==> src/rtl/ebi_pkg.sv <==
`default_nettype none
// +--------------------------------------------------------------------------+
// | Module   : ebi_pkg                                                       |
// | Brief    : Shared region decode and control-register constants.          |
// | Revision : 1.0                                                           |
// +--------------------------------------------------------------------------+
package ebi_pkg;

    typedef enum logic [1:0] {
        REGION_VRAM = 2'b00,
        REGION_OAM  = 2'b01,
        REGION_PAL  = 2'b10,
        REGION_CTRL = 2'b11
    } region_t;

    localparam int REGION_MSB = 15;
    localparam int REGION_LSB = 14;

    localparam logic [1:0] CTRL_OFS     = 2'd0;
    localparam logic [1:0] SCROLL_X_OFS = 2'd1;
    localparam logic [1:0] SCROLL_Y_OFS = 2'd2;

    localparam int CTRL_OVF_CLR_BIT = 15;
    localparam int CTRL_DISP_EN_BIT = 0;

endpackage
`default_nettype wire

==> src/rtl/sync_fifo.sv <==
`default_nettype none
// +--------------------------------------------------------------------------+
// | Module   : sync_fifo                                                     |
// | Brief    : Single-clock FIFO with occupancy count, show-ahead read.       |
// | Revision : 1.0                                                           |
// +--------------------------------------------------------------------------+
module sync_fifo #(
    parameter int WIDTH = 32,
    parameter int DEPTH = 8
) (
    input  logic                     clk,
    input  logic                     reset,
    input  logic                     push,
    input  logic [WIDTH-1:0]         wr_data,
    input  logic                     pop,
    output logic [WIDTH-1:0]         rd_data,
    output logic                     full,
    output logic                     empty,
    output logic [$clog2(DEPTH):0]   level
);

    localparam int                c_AW    = $clog2(DEPTH);
    localparam logic [c_AW:0]     c_DEPTH = (c_AW+1)'(DEPTH);

    logic [WIDTH-1:0] r_mem [DEPTH];
    logic [c_AW-1:0]  r_wr_ptr;
    logic [c_AW-1:0]  r_rd_ptr;
    logic [c_AW:0]    r_count;
    logic             w_do_push;
    logic             w_do_pop;

    assign full    = (r_count == c_DEPTH);
    assign empty   = (r_count == '0);
    assign level   = r_count;
    assign rd_data = r_mem[r_rd_ptr];

    // A simultaneous pop frees the slot, so a push into a full FIFO still lands.
    assign w_do_pop  = pop && !empty;
    assign w_do_push = push && (!full || w_do_pop);

    always_ff @(posedge clk) begin
        if (w_do_push) begin
            r_mem[r_wr_ptr] <= wr_data;
        end
    end

    always_ff @(posedge clk) begin
        if (reset) begin
            r_wr_ptr <= '0;
            r_rd_ptr <= '0;
            r_count  <= '0;
        end else begin
            if (w_do_push) begin
                r_wr_ptr <= r_wr_ptr + 1'b1;
            end
            if (w_do_pop) begin
                r_rd_ptr <= r_rd_ptr + 1'b1;
            end
            case ({w_do_push, w_do_pop})
                2'b10:   r_count <= r_count + 1'b1;
                2'b01:   r_count <= r_count - 1'b1;
                default: r_count <= r_count;
            endcase
        end
    end

endmodule
`default_nettype wire

==> src/rtl/ebi_write_dispatcher.sv <==
`default_nettype none
// +--------------------------------------------------------------------------+
// | Module   : ebi_write_dispatcher                                          |
// | Brief    : Buffers EBI writes, routes them to VRAM/OAM/palette ports or   |
// |            the local display control registers.                          |
// | Revision : 1.0                                                           |
// +--------------------------------------------------------------------------+
module ebi_write_dispatcher
    import ebi_pkg::*;
#(
    parameter int FIFO_DEPTH = 8,
    parameter int ADDR_W     = 16,
    parameter int DATA_W     = 16
) (
    input  logic                          clk,
    input  logic                          reset,
    input  logic [ADDR_W-1:0]             address_in,
    input  logic [DATA_W-1:0]             data_in,
    input  logic                          data_ready,
    output logic [ADDR_W-3:0]             mem_addr,
    output logic [DATA_W-1:0]             mem_data,
    output logic                          vram_we,
    output logic                          oam_we,
    output logic                          pal_we,
    input  logic                          mem_ready,
    output logic                          display_enable,
    output logic [DATA_W-1:0]             scroll_x,
    output logic [DATA_W-1:0]             scroll_y,
    output logic                          overflow,
    output logic [$clog2(FIFO_DEPTH):0]   fifo_level
);

    localparam int        c_FIFO_W = ADDR_W + DATA_W;
    localparam logic [0:0] S_IDLE  = 1'b0;
    localparam logic [0:0] S_ISSUE = 1'b1;

    logic [0:0]          r_state;
    logic [0:0]          w_state_nxt;
    logic [c_FIFO_W-1:0] w_head;
    logic [ADDR_W-1:0]   w_head_addr;
    logic [DATA_W-1:0]   w_head_data;
    region_t             w_head_region;
    logic                w_empty;
    logic                w_full;
    logic                w_pop;
    logic                w_drop;
    region_t             r_region;
    logic [ADDR_W-3:0]   r_mem_addr;
    logic [DATA_W-1:0]   r_mem_data;
    logic                r_display_enable;
    logic [DATA_W-1:0]   r_scroll_x;
    logic [DATA_W-1:0]   r_scroll_y;
    logic                r_overflow;

    sync_fifo #(
        .WIDTH (c_FIFO_W),
        .DEPTH (FIFO_DEPTH)
    ) u_fifo (
        .clk     (clk),
        .reset   (reset),
        .push    (data_ready),
        .wr_data ({address_in, data_in}),
        .pop     (w_pop),
        .rd_data (w_head),
        .full    (w_full),
        .empty   (w_empty),
        .level   (fifo_level)
    );

    assign w_head_addr   = w_head[c_FIFO_W-1:DATA_W];
    assign w_head_data   = w_head[DATA_W-1:0];
    assign w_head_region = region_t'(w_head_addr[REGION_MSB:REGION_LSB]);
    assign w_pop         = (r_state == S_IDLE) && !w_empty;
    assign w_drop        = data_ready && w_full && !w_pop;

    always_ff @(posedge clk) begin
        if (reset) begin
            r_state <= S_IDLE;
        end else begin
            r_state <= w_state_nxt;
        end
    end

    always_comb begin
        w_state_nxt = r_state;
        case (r_state)
            S_IDLE: begin
                if (!w_empty && (w_head_region != REGION_CTRL)) begin
                    w_state_nxt = S_ISSUE;
                end
            end
            S_ISSUE: begin
                if (mem_ready) begin
                    w_state_nxt = S_IDLE;
                end
            end
            default: w_state_nxt = S_IDLE;
        endcase
    end

    // Only memory-region pops load the issue registers, keeping them stable in ISSUE.
    always_ff @(posedge clk) begin
        if (reset) begin
            r_region   <= REGION_VRAM;
            r_mem_addr <= '0;
            r_mem_data <= '0;
        end else if (w_pop && (w_head_region != REGION_CTRL)) begin
            r_region   <= w_head_region;
            r_mem_addr <= w_head_addr[ADDR_W-3:0];
            r_mem_data <= w_head_data;
        end
    end

    always_ff @(posedge clk) begin
        if (reset) begin
            r_display_enable <= 1'b0;
            r_scroll_x       <= '0;
            r_scroll_y       <= '0;
            r_overflow       <= 1'b0;
        end else begin
            if (w_pop && (w_head_region == REGION_CTRL)) begin
                case (w_head_addr[1:0])
                    CTRL_OFS: begin
                        r_display_enable <= w_head_data[CTRL_DISP_EN_BIT];
                        if (w_head_data[CTRL_OVF_CLR_BIT]) begin
                            r_overflow <= 1'b0;
                        end
                    end
                    SCROLL_X_OFS: r_scroll_x <= w_head_data;
                    SCROLL_Y_OFS: r_scroll_y <= w_head_data;
                    default: ;
                endcase
            end
            // A drop in the same cycle as a clear leaves the flag set.
            if (w_drop) begin
                r_overflow <= 1'b1;
            end
        end
    end

    assign vram_we        = (r_state == S_ISSUE) && (r_region == REGION_VRAM);
    assign oam_we         = (r_state == S_ISSUE) && (r_region == REGION_OAM);
    assign pal_we         = (r_state == S_ISSUE) && (r_region == REGION_PAL);
    assign mem_addr       = r_mem_addr;
    assign mem_data       = r_mem_data;
    assign display_enable = r_display_enable;
    assign scroll_x       = r_scroll_x;
    assign scroll_y       = r_scroll_y;
    assign overflow       = r_overflow;

endmodule
`default_nettype wire

==> config.mk <==
export PLATFORM = ihp-sg13g2
export DESIGN_NAME = ebi_write_dispatcher
export DESIGN_NICKNAME = d
export VERILOG_FILES = /design/src/rtl/ebi_pkg.sv /design/src/rtl/sync_fifo.sv /design/src/rtl/ebi_write_dispatcher.sv
export SDC_FILE = /design/constraint.sdc
export NUM_CORES = 1
export LEC_CHECK = 0
export BUFFER_PORTS_ARGS = -buffer_cell sg13g2_buf_2
export CAP_MARGIN = 0
export CORE_UTILIZATION = 55
export CTS_CLUSTER_SIZE = 7
export DETAILED_ROUTE_END_ITERATION = 8
export PLACE_DENSITY_LB_ADDON = 0.05
export SLEW_MARGIN = 20
export SYNTH_ARGS = -nofsm -noshare
export SYNTH_HDL_FRONTEND = slang
export SYNTH_SLANG_ARGS = --single-unit
==> constraint.sdc <==
create_clock -name clk -period 2.6 [get_ports clk]
set_clock_uncertainty 0.15 [all_clocks]
set_input_delay 0.26 -clock clk [delete_from_list [all_inputs] [get_ports clk]]
set_output_delay 0.26 -clock clk [all_outputs]
set_load 0.01 [all_outputs]
==> results of run 1 <==
## through the flow
step	setup WS (ps)	utilization (%)	instance area (µm²)
floorplan	1140	-	30600
global placement	463	61.4	31000
detailed placement	444	61.4	31000
CTS	436	66.1	33300
global route	316	66.2	33400
finish	462	66.2	33400
## worst max path at each step
stage	startpoint	end	cells past startpoint
after floorplan	register	scroll_x[5]	9
after global placement	register	mem_addr[6]	7
after detailed placement	register	mem_addr[6]	7
after CTS	register	mem_addr[6]	7
after global routing	register	mem_addr[6]	7
final	register	mem_addr[6]	7
## cell usage in the layout (no fill, tap or decap)
cell / count
nor2_1: 75
a21o_1: 1
mux4_1: 64
a221oi_1: 1
mux2_1: 302
o21ai_1: 2
nor4_2: 3
nor3_2: 1
or2_1: 1
buf_1: 91
nand3_1: 6
xor2_1: 4
xnor2_1: 4
a21oi_1: 22
nand2_2: 1
nand3b_1: 2
nor3_1: 70
nand2b_1: 2
tiehi: 336
nand2_1: 7
mux2_2: 3
nor2_2: 2
inv_1: 8
buf_16: 48
buf_2: 117
nand4_1: 4
dfrbpq_1: 336
nor2b_2: 1
nor2b_1: 34
and3_1: 4
buf_8: 10
buf_4: 1
or4_1: 3
dlygate4sd3_1: 1
## cell families after synthesis
logic type	after synthesis
buf+inv	122
xor+xnor	8
flops	336
simple gates	216
mux	369
compound gates	26
other cells	1
## cell type report
type | count | area, µm²
Fill cell | 2228 | 17100
Multi-Input combinational cell | 619 | 10200
Inverter | 8 | 43.5
Timing Repair Buffer | 211 | 1780
Tie cell | 336 | 2440
Clock buffer | 57 | 2390
Sequential cell | 336 | 16500
## timing repair
item | in CTS | in global routing
endpoints found under the hold margin | 0 | 1
hold buffers | 0 | 1
endpoints found under the setup margin | 0 | 0
## routing by layer
layer / global-route usage [%] / routed length, µm / up-vias / share of wire [%]
Metal2: 22.1 / 25400 / 4140 / 54
Metal5: 0 / 0 / - / 0
Metal3: 15.0 / 21400 / 68 / 45
Metal4: 0 / 368 / 0 / 0.78
Metal1: - / - / 4832 / -
## registers in the layout, indices dropped and copies added, names as in the netlist, named ones only
| name | flops |
|---|---|
| u_fifo.r_rd_ptr | 3 |
| r_state | 1 |
| u_fifo.level | 4 |
| overflow | 1 |
| mem_data | 16 |
| mem_addr | 14 |
| scroll_x | 16 |
| u_fifo.r_wr_ptr | 3 |
| u_fifo.r_mem | 256 |
| display_enable | 1 |
| scroll_y | 16 |
| r_region | 2 |
## power breakdown
group | total, µW | internal, µW | switching (µW)
clock network | 4440 | 2920 | 1520
registers | 9080 | 8630 | 455
logic | 3030 | 1610 | 1420
total | 16600 | 13200 | 3390
==> flow_summary.toml, run 1 <==
[logic_synthesis]
synthMuxAreaShare_pct = 28.3
yosys.area_share.simple_pct = 6.78
synth_compound_area_share_pct = 0.869
synth_area_leaders = "dfrbpq_1 (58%), mux2_1 (19%), mux4_1 (8.6%)"
synth_seq_cells = 336
syn_inst = 1078
synth_top_area_cell = "dfrbpq_1"
synth_ff_type = "dfrbpq_1"
synth-seq-area-share_pct = 58.4
synth_xor_area_share_pct = 0.412
synth.distinct_cells = 32
synth_comb_area_leader = "multiplexers"
synth_top_area_share_pct = 58.4
syn_area_per_cell_um2 = 26.2
synth.most_common_cell = "dfrbpq_1"
yosys-top-cells-count = "dfrbpq_1 (336), mux2_1 (302), nor2_1 (75)"
netlist_area_mm2 = 0.0282
ys_warn_count = 1

[critical_path]
crit_chain = "buf_1 > buf_1 > buf_1 > mux4_1 > mux2_1 > nor2_1 > nor3_1"
reg2reg_slack_ps = 460
critical_path.most_common_cell = "buf_1"
crit_path_max_incr_delay_ps = 350
critPathCaptureType = "register"
rr_endpoint = "mem_addr[6]"
critPathTopFamily = "buffers and inverters"
crit_arrival_ps = 2180
ff2ff_path_depth = 7
cp.required_ps = 2640
path_max_fanout = 7
worst-path-buf-inv = 3
crit_type = "reg2reg"
cp-start-kind = "register"
cpMaxStageDelayCell = "dfrbpq_1"

[hold_path]
hp-class = "in2reg"
min_delay_path_depth = 2
whs_endpoint = "u_fifo.r_mem[1][6]"
hold_start = "data_in[6]"

[timing]
tns_ps = 0
hold_violations = 0
period_share_pct = 82.2
hold-worst-slack_ps = 35.3
slew_headroom_pct = 78.7
max_slew.worst_pin.slew_ps = 534
drv_fanout = 0
report.final.slew_viol_count = 0
fmax_ghz = 0.468
rsz0062_at_grt = "false"
finalSetupViolations = 0
fin_crit_ps = 2140

[power_and_ir_drop]
leakage_uw = 1.31
vdd_drop_max_v = 0.00603
total_power_uw = 16600
power_density_mw_per_mm2 = 496

[placement]
gp_congestion = 0.466
dp_cells = 1509
dp_hpwl_um = 35000
port_buffers = 106

[floorplan]
dieArea_mm2 = 0.0683
coreArea_mm2 = 0.0504
floorplan.initialDensity_pct = 55.9
die_y_um = 261
fp-row-count = 59
pin_count = 107
die_w_um = 261
num_tap_cells = 0

[grt]
grt_first_pass_wirelength_um = 73100
antenna_found_initial = 0
track_usage_pct = 9.11
grt_pass1_vias = 10200
gr-total-overflow = 0
grt_start_max_net_pins = 9

[cts]
cts_resized = 0
clk_pin_slew_ps = 30
root_buffer = "buf_8"
htreeDepth = 3
clk_latency_ps = 320
cts_tree = "done"
cts_sinks = 336
cts_setup_buffers = 0
cts_made_buffers = 57
clockBufferDepth = 3

[detailed_routing]
dr.pass1.iters = 4
drc = 0
drt-vias-per-instance = 5.77
wl_per_cell_um = 30.1
ant_nets = 0
route.vias.total = 9040
wl_um = 47100
drtIter0Drc = 333

[finish]
drive_above_1_share_pct = 11.9
diodes = 0
area_growth_pct = 18.3
nNetsFinal = 1605
instances_no_fill = 1567

[run]
maxCapViolations = 0

[status]
status = "finished, final reports clean"
Note: power is estimated with default switching activity, not from simulation.
==> run 2: changes to the inputs <==
--- a/config.mk
+++ b/config.mk
@@ -7,7 +7,7 @@
 export LEC_CHECK = 0
 export BUFFER_PORTS_ARGS = -buffer_cell sg13g2_buf_2
 export CAP_MARGIN = 0
-export CORE_UTILIZATION = 55
+export CORE_UTILIZATION = 54
 export CTS_CLUSTER_SIZE = 7
 export DETAILED_ROUTE_END_ITERATION = 8
 export PLACE_DENSITY_LB_ADDON = 0.05
==> constraint.sdc (replaced) <==
create_clock -name clk -period 1.96 [get_ports clk]
set_clock_uncertainty 0.15 [all_clocks]
set_input_delay 0.196 -clock clk [delete_from_list [all_inputs] [get_ports clk]]
set_output_delay 0.196 -clock clk [all_outputs]
set_load 0.01 [all_outputs]
==> run 2 against run 1 <==
Global-route usage rose by 0.090 points. Total power up 33%. Sequential power is 33% higher. Maximum frequency up 18%. Clock-buffer cell count unchanged. Worst hold slack lost 17 ps. Non-clock buffer count is 50 higher. Critical path type unchanged. Largest cell class unchanged. Highest routed layer unchanged.
==> flow_summary.toml, run 2 (synthesized netlist as in run 1, its figures left out) <==
[critical_path]
crit_chain = "buf_2 > buf_2 > mux4_1 > mux2_1 > nor2b_1 > mux2_1"
crit_arrival_ps = 1870
cp-start-kind = "register"
crit_path_max_incr_delay_ps = 350
cp.required_ps = 2010
critPathCaptureType = "register"
cpMaxStageDelayCell = "dfrbpq_1"
crit_type = "reg2reg"
path_max_fanout = 8

[detailed_routing]
route.vias.total = 9241
drtIter0Drc = 371
drt-vias-per-instance = 5.71
wl_per_cell_um = 30.0
wl_um = 48600
ant_nets = 0
dr.pass1.iters = 4
drc = 0

[cts]
clockBufferDepth = 3
clk_pin_slew_ps = 20
htreeDepth = 3
cts_made_buffers = 57
root_buffer = "buf_8"
cts_sinks = 336
clk_latency_ps = 320
cts_resized = 0
cts_tree = "done"
cts_setup_buffers = 0

[floorplan]
fp-row-count = 60
num_tap_cells = 0
dieArea_mm2 = 0.0694
coreArea_mm2 = 0.0517
floorplan.initialDensity_pct = 54.5
die_w_um = 263
pin_count = 107
die_y_um = 263

[timing]
slew_headroom_pct = 85.6
rsz0062_at_grt = "false"
hold_violations = 0
finalSetupViolations = 0
max_slew.worst_pin.slew_ps = 362
fmax_ghz = 0.550
tns_ps = 0
drv_fanout = 0
period_share_pct = 92.8
hold-worst-slack_ps = 18.5
report.final.slew_viol_count = 0
fin_crit_ps = 1820

[power_and_ir_drop]
combPwrFrac_pct = 18.8
p_sw_uw = 4540
vdd_drop_max_v = 0.00782
internal_power_uw = 17500
leakage_uw = 1.35
netSwitchingFraction_pct = 20.6
power_density_mw_per_mm2 = 647
clkPwrFrac_pct = 26.6
p_seq_share_pct = 54.6

[run]
maxCapViolations = 0

[grt]
grt_start_max_net_pins = 9
grt_first_pass_wirelength_um = 74100
antenna_found_initial = 0
gr-total-overflow = 0
track_usage_pct = 9.20
grt_pass1_vias = 10100

[placement]
dp_hpwl_um = 36300
post_dp_cell_area_mm2 = 0.0312
port_buffers = 106
gp_congestion = 0.456

[finish]
nNetsFinal = 1655
stdcell_area_mm2 = 0.0341
layout_common_cells = "dfrbpq_1 (336), tiehi (336), mux2_1 (302)"
diodes = 0
largest-register = "u_fifo.r_mem"
drive_above_1_share_pct = 12.9
largest_reg_flops = 256
area_growth_pct = 21.1

[status]
status = "finished, final reports clean"

[hold_path]
hp-class = "in2reg"
==> run 2: path summary, 6_finish.rpt <==
| kind | start | endpoint | slack (ps) | cells past startpoint |
|---|---|---|---|---|
| min reg2reg | scroll_y[8] | scroll_y[8] | 140 | 2 |
| min | data_ready | u_fifo.r_wr_ptr[1] | 20 | 4 |
| max | register | display_enable | 140 | 6 |
| max reg2reg | register | display_enable | 140 | 6 |
==> run 2: critical path: cells and delay by family, from the launching register on <==
family                 cells  cell delay (ps)
multiplexers               3              580
buffers and inverters      2              510
AND/OR/NAND/NOR            1              110
flip-flops                 1              350
==> run 2: routing by layer <==
metal	vias up	GRT usage, %	routed length (µm)
Metal1	4935	-	-
Metal4	0	0	354
Metal5	-	0	0
Metal2	4251	21.5	25100
Metal3	55	15.8	23100
==> run 2: power by group through the flow <==
| stage | registers, µW | logic [µW] | clock network, µW |
|---|---|---|---|
| detailed placement | 12100 | 4140 | 0 |
| floorplan | 11900 | 3030 | 0 |
| finish | 12100 | 4150 | 5880 |
| global route | 12200 | 4570 | 6170 |
| CTS | 12100 | 4210 | 5920 |
| global placement | 12100 | 4080 | 0 |
==> run 2: timing repair <==
item / in CTS / in global routing
endpoints found under the hold margin: 257 / 0
hold buffers: 34 / 0
setup endpoints to repair: 0 / 0
==> run 2: layout make-up <==
class	count	area [µm²]
clock buffer	57	2390
fill	2301	17600
inverter	8	43.5
multi-input combinational	619	10200
sequential	336	16500
tie	336	2440
timing repair buffer	261	2550
==> run 2: through the flow <==
step	util (%)	cells	worst slack, ps	total power (µW)
6_report	66.0	1617	142	22100
5_1_grt	66.0	1617	15.0	22900
4_1_cts	66.0	1617	130	22200
3_5_place_dp	60.3	1526	134	16300
3_3_place_gp	60.3	1526	142	16200
2_1_floorplan	-	1413	503	15000
==> run 3: changes to the inputs <==
--- a/config.mk
+++ b/config.mk
@@ -11,6 +11,7 @@
 export CTS_CLUSTER_SIZE = 7
 export DETAILED_ROUTE_END_ITERATION = 8
 export PLACE_DENSITY_LB_ADDON = 0.05
+export REMOVE_ABC_BUFFERS = 1
 export SLEW_MARGIN = 20
 export SYNTH_ARGS = -nofsm -noshare
 export SYNTH_HDL_FRONTEND = slang
==> run 3 against run 2 <==
First-iteration DRC count is 15% lower. Clock power hardly changed. Worst hold slack improved by 22 ps. Flip-flop and latch count stayed put. Global-route usage decreased by 0.14 points. Die area stayed put. Highest routed layer unchanged.
==> flow_summary.toml, run 3 (synthesized netlist as in run 1, its figures left out) <==
[detailed_routing]
wl_per_cell_um = 29.4
dr.pass1.iters = 4
wl_um = 47500
drt-vias-per-instance = 5.60
route.vias.total = 9052
drc = 0
ant_nets = 0
drtIter0Drc = 317

[placement]
post_dp_cell_area_mm2 = 0.0313
place_ws_ps = 109
dp_hpwl_um = 35400
port_buffers = 106
gp_congestion = 0.467
dp_cells = 1525

[finish]
drive_above_1_share_pct = 14.1
nNetsFinal = 1654
instances_no_fill = 1616
utilization_pct = 66.3
area_growth_pct = 21.6
stdcell_area_mm2 = 0.0343
largest-register = "u_fifo.r_mem"
largest_reg_flops = 256
diodes = 0
fillers = 2292
multi_input_area_mm2 = 0.0102
layout_common_cells = "dfrbpq_1 (336), tiehi (336), mux2_1 (302)"
seqCellArea_mm2 = 0.0165

[grt]
grt_start_max_net_pins = 9
grt_first_pass_wirelength_um = 74000
gr-total-overflow = 0
antenna_found_initial = 0
grt_pass1_vias = 10200
track_usage_pct = 9.07

[critical_path]
crit_path_max_incr_delay_ps = 300
cpMaxStageDelayCell = "dfrbpq_1"
crit_arrival_ps = 1860
cp-start-kind = "register"
critical_path.most_common_cell = "buf_1"
crit_type = "reg2reg"
crit_chain = "buf_1 > buf_2 > buf_1 > mux4_1 > mux2_1 > nor2_1 > nor3_1"
ff2ff_path_depth = 7
crit_cells = 7
path_max_fanout = 7
critPathTopFamily = "buffers and inverters"
cp.required_ps = 2000
worst-path-buf-inv = 3
critPathCaptureType = "register"

[power_and_ir_drop]
leakage_uw = 1.34
combPwrFrac_pct = 18.9
internal_power_uw = 17600
vdd_drop_max_v = 0.00617
netSwitchingFraction_pct = 20.5
clkPwrFrac_pct = 26.6
p_sw_uw = 4520
p_seq_share_pct = 54.4
power_density_mw_per_mm2 = 645

[cts]
cts_resized = 0
clk_pin_slew_ps = 30
root_buffer = "buf_8"
htreeDepth = 3
cts_made_buffers = 57
cts_sinks = 336
clk_latency_ps = 320
cts_tree = "done"
clockBufferDepth = 3

[hold_path]
hp-class = "in2reg"
min_delay_path_depth = 4

[timing]
max_slew.worst_pin.slew_ps = 403
period_share_pct = 92.6
fmax_ghz = 0.551
report.final.slew_viol_count = 0
hold_violations = 0
slew_headroom_pct = 83.9
setup_slack_ps = 144
fin_crit_ps = 1820
drv_fanout = 0
tns_ps = 0
finalSetupViolations = 0
rsz0062_at_grt = "false"

[floorplan]
dieArea_mm2 = 0.0694
pin_count = 107
die_w_um = 263
die_y_um = 263
num_tap_cells = 0
coreArea_mm2 = 0.0517
floorplan.initialDensity_pct = 54.5
fp-row-count = 60

[run]
maxCapViolations = 0

[status]
status = "finished, final reports clean"
-- run 3: changes by cell type in the layout (fill, tap and decap cells not counted) --
| cell | before | now |
|---|---|---|
| buf_2 | 131 | 139 |
| buf_8 | 13 | 20 |
| buf_1 | 86 | 67 |
| dlygate4sd3_1 | 34 | 33 |
| buf_4 | 6 | 10 |
-- run 3: worst reg2reg max path: cells and delay by family (launching register included) --
| family | cells | stage delay, ps |
|---|---|---|
| buffers and inverters | 3 | 700 |
| muxes | 2 | 420 |
| DFF | 1 | 300 |
| and+or+nand+nor | 2 | 110 |
-- run 3: final timing paths --
| path | endpoint | slack, ps | startpoint |
|---|---|---|---|
| hold reg to reg | scroll_y[12] | 140 | scroll_y[12] |
| setup reg to reg | mem_addr[8] | 140 | register |
| hold / removal | u_fifo.r_wr_ptr[0] | 40 | data_ready |
| setup / recovery | mem_addr[8] | 140 | register |
-- run 3: cell type report --
type,count,share of cell area (%)
sequential,336,48.0
multi-input combinational,619,29.9
timing repair buffer,260,7.85
tie,336,7.12
clock buffer,57,6.97
inverter,8,0.127
-- run 3: timing repair --
action | 4_1_cts | 5_1_grt
hold endpoints to repair | 255 | 0
endpoints found under the setup margin | 0 | 13
hold buffers | 33 | 0
setup buffers | 0 | 1
-- run 3: power by group through the flow --
stage / sequential [µW] / clock, µW / combinational, µW
4_1_cts: 12000 / 5940 / 4230
6_report: 12000 / 5880 / 4190
3_5_place_dp: 12100 / 0 / 4160
2_1_floorplan: 12100 / 0 / 2740
5_1_grt: 12200 / 6180 / 4620
3_3_place_gp: 12100 / 0 / 4110
-- run 3: stage by stage --
step,power (µW),hold slack (ps)
finish,22100,40.6
global route,23000,36.2
CTS,22200,16.8
detailed placement,16300,139
global placement,16200,135
floorplan,14900,98.7
-- run 3: layer usage --
metal	wire, µm	global-route usage, %	up-vias
Metal1	-	-	4929
Metal2	25100	21.4	4080
Metal3	22200	15.4	43
Metal4	187	0	0
Metal5	0	0	-
